`src/rtl/uart_rx.sv`:
```
// 8N1 UART receiver: 2-flop rx synchronizer, 4x-oversampling tick divider,
// start-bit qualification at half a bit, mid-bit data sampling and stop-bit check.
module uart_rx #(
  parameter int CLK_FREQ  = 5_000_000,
  parameter int BAUD_RATE = 9600
) (
  input  logic       clk,
  input  logic       rst,
  input  logic       enable,
  input  logic       rx,
  output logic [7:0] rx_data,
  output logic       data_valid,
  output logic       frame_error,
  output logic       busy
);

  localparam int TICK_DIV = CLK_FREQ / (BAUD_RATE * 4);
  localparam int CW       = (TICK_DIV > 1) ? $clog2(TICK_DIV) : 1;

  generate
    if (TICK_DIV < 2) begin : g_bad_tick_div
      $error("uart_rx: CLK_FREQ / (BAUD_RATE*4) must be at least 2");
    end
  endgenerate

  typedef enum logic [1:0] {
    IDLE  = 2'd0,
    START = 2'd1,
    DATA  = 2'd2,
    STOP  = 2'd3
  } state_t;

  state_t          state_r;
  logic [1:0]      rx_sync_r;
  logic            rx_s;
  logic [CW-1:0]   cnt_r;
  logic [1:0]      sub_r;
  logic [2:0]      bit_idx_r;
  logic [7:0]      shreg_r;
  logic [7:0]      rx_data_r;
  logic            data_valid_r;
  logic            frame_error_r;
  logic            busy_r;
  logic            tick_s;

  assign rx_s   = rx_sync_r[1];
  assign tick_s = (cnt_r == CW'(TICK_DIV - 1));

  // Two-flop synchronizer on the asynchronous line, resetting to idle-high.
  always_ff @(posedge clk or posedge rst) begin
    if (rst) begin
      rx_sync_r <= 2'b11;
    end else begin
      rx_sync_r <= {rx_sync_r[0], rx};
    end
  end

  // Receive FSM with its tick divider, sub-tick phase and registered outputs.
  always_ff @(posedge clk or posedge rst) begin
    if (rst) begin
      state_r       <= IDLE;
      cnt_r         <= '0;
      sub_r         <= 2'd0;
      bit_idx_r     <= 3'd0;
      shreg_r       <= 8'h00;
      rx_data_r     <= 8'h00;
      data_valid_r  <= 1'b0;
      frame_error_r <= 1'b0;
      busy_r        <= 1'b0;
    end else if (!enable) begin
      state_r       <= IDLE;
      cnt_r         <= '0;
      sub_r         <= 2'd0;
      bit_idx_r     <= 3'd0;
      data_valid_r  <= 1'b0;
      frame_error_r <= 1'b0;
      busy_r        <= 1'b0;
    end else begin
      data_valid_r  <= 1'b0;
      frame_error_r <= 1'b0;
      if (state_r == IDLE) begin
        cnt_r <= '0;
      end else if (tick_s) begin
        cnt_r <= '0;
        sub_r <= sub_r + 2'd1;
      end else begin
        cnt_r <= cnt_r + CW'(1);
      end

      // Phase overrides below are placed after the generic sub-tick advance so they win.
      case (state_r)
        IDLE: begin
          sub_r     <= 2'd0;
          bit_idx_r <= 3'd0;
          if (!rx_s) begin
            state_r <= START;
            busy_r  <= 1'b1;
          end else begin
            busy_r  <= 1'b0;
          end
        end
        START: begin
          if (tick_s && sub_r == 2'd1) begin
            if (rx_s) begin
              state_r <= IDLE;
              busy_r  <= 1'b0;
            end else begin
              state_r   <= DATA;
              sub_r     <= 2'd0;
              bit_idx_r <= 3'd0;
            end
          end
        end
        DATA: begin
          if (tick_s && sub_r == 2'd3) begin
            shreg_r[bit_idx_r] <= rx_s;
            if (bit_idx_r == 3'd7) begin
              state_r <= STOP;
              sub_r   <= 2'd0;
            end else begin
              bit_idx_r <= bit_idx_r + 3'd1;
            end
          end
        end
        STOP: begin
          // Leaving at mid-stop-bit lets a back-to-back start edge be caught.
          if (tick_s && sub_r == 2'd3) begin
            state_r <= IDLE;
            busy_r  <= 1'b0;
            if (rx_s) begin
              rx_data_r    <= shreg_r;
              data_valid_r <= 1'b1;
            end else begin
              frame_error_r <= 1'b1;
            end
          end
        end
        default: begin
          state_r <= IDLE;
          cnt_r   <= '0;
          sub_r   <= 2'd0;
          busy_r  <= 1'b0;
        end
      endcase
    end
  end

  assign rx_data     = rx_data_r;
  assign data_valid  = data_valid_r;
  assign frame_error = frame_error_r;
  assign busy        = busy_r;

endmodule

```
`config.mk`:
```
export PLATFORM = asap7
export DESIGN_NAME = uart_rx
export DESIGN_NICKNAME = d
export VERILOG_FILES = /design/src/rtl/uart_rx.sv
export SDC_FILE = /design/constraint.sdc
export NUM_CORES = 1
export LEC_CHECK = 0
export BUFFER_PORTS_ARGS = -buffer_cell BUFx2_ASAP7_75t_R
export CORE_MARGIN = 1
export CORE_UTILIZATION = 50
export CORNER = TC
export CTS_CLUSTER_DIAMETER = 15
export DETAILED_ROUTE_END_ITERATION = 10
export GPL_TIMING_DRIVEN = 0
export PLACE_DENSITY = 0.69
export SYNTH_ARGS = -nofsm -noshare
export SYNTH_HDL_FRONTEND = slang
export SYNTH_SLANG_ARGS = --single-unit
```
`constraint.sdc`:
```
# times in ps, capacitances in fF
create_clock -name clk -period 517 [get_ports clk]
set_clock_uncertainty 20 [all_clocks]
set_input_delay 51.7 -clock clk [delete_from_list [all_inputs] [get_ports clk]]
set_output_delay 51.7 -clock clk [all_outputs]
set_load 2 [all_outputs]
```
# Yosys cells after proc, flatten, opt, wreduce, memory -nomap -nowiden
# Index checks and enable logic that the tools add are counted.
[op_classes]
n_eq_ne = 17
muxes = 40
reduce_logical = 9
magnitude_cmp = 2
bitwise = 0
div = 0
add_sub_neg = 3
mul = 0
n_shift = 0
[op_table]
columns = ["operator", "count"]
rows = [
  ["2-to-1 mux 2 bit", 13],
  ["2-to-1 mux 8 bit", 3],
  ["!= test 3 bit (second input constant)", 8],
  ["2-to-1 mux 3 bit", 5],
  ["2-to-1 mux 1 bit", 13],
  ["AND reduction 5 bit", 2],
  ["case mux 3 bit (3 select lines)", 1],
  ["adder 8 x 1 -> 8 bit (second input constant)", 1],
  ["bitwise mux 8 bit", 1],
  ["equality test 8 bit (second input constant)", 1],
  ["!= test 4 x 1 -> 1 bit (second input constant)", 2],
  ["case mux 2 bit (4 select lines)", 1],
  ["AND reduction 4 bit", 2],
  ["equality test 2 bit (second input constant)", 3],
  ["case mux 2 bit (3 select lines)", 1],
  ["equality test 2 x 1 -> 1 bit (second input constant)", 2],
  ["less-than comparator 3 x 4 -> 1 bit (second input constant)", 1],
  ["adder 3 x 1 -> 3 bit (second input constant)", 1],
  ["demux 1 bit (select 3 bit)", 1],
  ["equality test 3 bit (second input constant)", 1],
  [">= comparator 3 x 1 -> 1 bit (second input constant)", 1],
  ["logical AND 1 bit", 3],
  ["case mux 1 bit (3 select lines)", 1],
  ["AND reduction 3 bit", 1],
  ["other kinds (2)", 2],
]
[word_totals]
ramBits = 0
in_bits = 4
output_inout_bits = 11
word_cells = 81
mem_count = 0
ff_bits = 36
mem_bits_ro = 0
latch_bits = 0

# Logic depth before layout (Yosys ltp)
[depth]
word_depth = 6
depth_mapped = 9
ltp_nobuf = 6

# Least setup slack after synthesis
# Ideal clock, no wire load.
[synth_path]
path_kind = "register -> register"
start = "register cnt_r[0]"
end = "register rx_data_r[0] (netlist: rx_data[0])"
slack_ps = 213.2
path_stages_with_launch = 9
path_buffers = 3
t_required_ps = 478.2
synth_period_minus_slack_ps = 303.8
t_arrival_ps = 264.9
setup_ps = 18.8
cell_sequence = "DFFASRHQNx1 INVx2 AND4x1 BUFx6f AND3x4 AND4x1 BUFx6f BUFx12f OA21x2"
[synth_between]
elab_chain_cells = 3
[synth_rtl]
columns = ["item", "line", "rtl"]
rows = [
  ["start: declaration", "36", "logic [CW-1:0] cnt_r;"],
  ["start signal: assignment", "87", "cnt_r <= cnt_r + CW'(1);"],
  ["equality test 8 bit", "47", "assign tick_s = (cnt_r == CW'(TICK_DIV - 1));"],
  ["logical AND 1 bit", "127", "if (tick_s && sub_r == 2'd3) begin"],
  ["AND reduction 4 bit (no source line)", "n/a", ""],
  ["end signal: assignment", "131", "rx_data_r <= shreg_r;"],
  ["end: declaration", "40", "logic [7:0] rx_data_r;"],
]
# No other way between the ends.
# A chain may end at the register's enable or synchronous reset.

# Worst setup path in the final report
# Ends and elaborated chain as after synthesis.

==> metrics.cfg <==
[status]
status=finished clean

[critical_path]
cp_max_fo=10
path_class=reg2reg
critPathRequiredTime_ps=532
start_kind=flip-flop
reg2reg_setup_slack_ps=192
crit_arrival_ps=340
end_kind=flip-flop

[logic_synthesis]
synth_top_area_share_pct=49.8
synthFlopType=DFFASRHQNx1
synth_seq_cells=36
yosys-top-cells-count=36 x DFFASRHQNx1, 30 x INVx1, 24 x NAND2x1, 15 x AND3x1, 14 x OA21x2
avgSynthCellArea_sq_um=0.146
async_flop_share_pct=100
ys_warn_count=1
syn_area_sq_um=27.4
yosysUniqueCellTypes=28
yosysMostFrequentCell=DFFASRHQNx1
synthCells=188
synth.largest_area_cell=DFFASRHQNx1
yosysSeqAreaShare_pct=49.8
synthTopCellsByArea=DFFASRHQNx1 50%, NAND2x1 7.7%, OA21x2 5.2%

[die]
initial_core_util_pct=51.1
row_count=27
coreArea_sq_um=53.5
dieArea_sq_um=88.4
ios=15
die-width_microns=9.40
die_h_microns=9.40

[cts]
cts.clk_slew.worst_paths_ps=31
cts_setup_buffers=0
clk_path_buf_depth=2
cts_buffers=5
cts_tree=built
cts_resized=0
cts-htree-levels=2
cts-root-buf=BUFx2
clk-insertion-delay-late_ps=51
cts.sinks=36

[sta]
rsz0062_at_grt=no
min_period_over_period_pct=62.9
slew_viol_final=0
slew_headroom_pct=81.2
finalSetupViolCount=0
fin_crit_ps=325
tns_ps=0
worstMarginPinSlew_ps=60.2
final-hold-violation-count=0
timing.fmax_mhz=3080

[routing]
postRouteAntennaNets=0
vias=1685
routed_wirelength_microns=379
avgViaCountPerCell=5.54
firstDrtPassIters=3
m2_length_microns=155
drtIter0Drc=47
wl_m4_microns=26
drc=0
m3_length_microns=189
post_drt_wl_per_cell_microns=1.25

[pwr]
ir_drop_uv=978
pwr-share-clk_pct=27.8
p_sw_share_pct=36.9
pwr-share-seq_pct=39.1
p_int_w=0.000102
pwr_density_cell_mw_per_mm2=4920
p_sw_w=0.0000597
pwr-share-comb_pct=33.0
power_leakage_nw=24.3

[placed_design]
dpl-instance-area_sq_um=31.5
place_congestion=0.519
portBuffers=14
dp_hpwl_microns=281

[layout]
fin_area_sq_um=32.8
syn_to_final_growth_pct=20.0
layout-drive-gt1-share_pct=27.6
n_antenna_cell=0
layout.nets=254

[global_route]
grt_first_pass_wirelength_microns=660
grt_overflow_total=0
first_global_vias=1577
grt_max_degree=37
grt_use_total_pct=5.72

[worst_hold_path]
hp-class=in2reg

[run]
drv_cap=0

==> final timing paths <==
path	endpoint	from	cells past startpoint
setup / recovery	rx_data[0]	cnt_r[0]	8
hold / removal	rx_sync_r[0]	rx	3
setup reg to reg	rx_data[0]	cnt_r[0]	8
hold reg to reg	rx_sync_r[1]	rx_sync_r[0]	1
max in group asynchronous	rx_sync_r[0]	rst	5
min in group asynchronous	shreg_r[0]	rst	4
==> per-stage QoR <==
stage | setup slack [ps] | std cells | utilization [%] | power, W | hold WS (ps)
final | 192 | 304 | 61.4 | 0.000162 | 10.3
after global routing | 186 | 304 | 61.4 | 0.000168 | 7.32
after CTS | 193 | 300 | 60.3 | 0.000161 | 8.81
after detailed placement | 200 | 291 | 58.9 | 0.000117 | 29.4
after global placement | 199 | 291 | 58.9 | 0.000117 | 29.2
after floorplan | 213 | 223 | - | 0.000111 | 21.3
==> layout by cell type (no fill, tap or decap) <==
cell	instances
BUFx10	3
AND2x2	8
XNOR2x2	3
NOR3x1	1
AO21x1	8
OR4x1	2
DFFASRHQNx1	36
XOR2x2	1
OR3x1	5
NAND3x1	1
OAI21x1	2
AND4x2	2
AND3x1	15
OR2x2	3
NOR2x1	7
INVx1	30
AND5x1	3
TIEHIx1	36
AO31x2	2
BUFx2	28
AND3x4	1
AND4x1	5
BUFx12f	1
AOI21x1	5
BUFx6f	2
NAND2x1	24
OA21x2	14
XNOR2x1	1
INVx2	1
==> cells by family (layout without fill, tap and decap cells) <==
logic type                after synthesis  count (layout)  synth area share, %
and+or+nand+nor                        77              77                 26.5
AOI/OAI and AO/OA                      31              31                 12.5
buffers and inverters                  38              65                 8.09
xor gates and xnor gates                5               5                 2.98
DFF                                    36              36                 49.8
other                                   1              36                0.160
==> metal layers <==
layer / vias to the layer above / global-route usage (%) / share of wire [%]
M1: 693 / - / -
M2: 932 / 12.2 / 41
M3: 50 / 11.7 / 50
M4: 10 / 2.42 / 6.9
M5: 0 / 1.61 / 2.1
M6: 0 / 0 / 0
M7: - / 0 / 0
==> worst max-delay path, cell delays in order, from the launching register on <==
cell and delay, ps:
DFFASRHQNx1 83, INVx2 13, AND4x1 32, BUFx6f 22
AND3x4 32, AND4x1 36, BUFx6f 26, BUFx12f 21
OA21x2 21
==> power groups by stage <==
stage / sequential (W) / combinational [W] / clock (W)
6_report: 0.0000633 / 0.0000534 / 0.0000450
5_1_grt: 0.0000636 / 0.0000563 / 0.0000484
4_1_cts: 0.0000633 / 0.0000522 / 0.0000460
3_5_place_dp: 0.0000651 / 0.0000518 / 0
3_3_place_gp: 0.0000650 / 0.0000518 / 0
2_1_floorplan: 0.0000644 / 0.0000469 / 0
==> sequential cells by signal, summed over array words and instances (netlist names) <==
signal and count:
bit_idx_r 3, busy 1, cnt_r 8, data_valid 1, frame_error 1, rx_data 8, rx_sync_r 2, shreg_r 8
state_r 2, sub_r 2
==> cell type report <==
type / instances / area [sq um]
plain buffers: 7 / 0.846
clock buffers: 7 / 0.642
fillers: 309 / 20.7
inverters: 31 / 1.37
multi-input cells: 113 / 11.5
flip-flops and latches: 36 / 13.6
well taps: 54 / 1.57
tie cells: 36 / 1.57
repair buffers: 20 / 1.72
==> what timing repair did <==
item / in CTS / in global routing
hold buffers: 2 / 2
endpoints found under the setup margin: 0 / 0
endpoints found under the hold margin: 1 / 3
No activity file was read; power rests on OpenSTA's default activity.
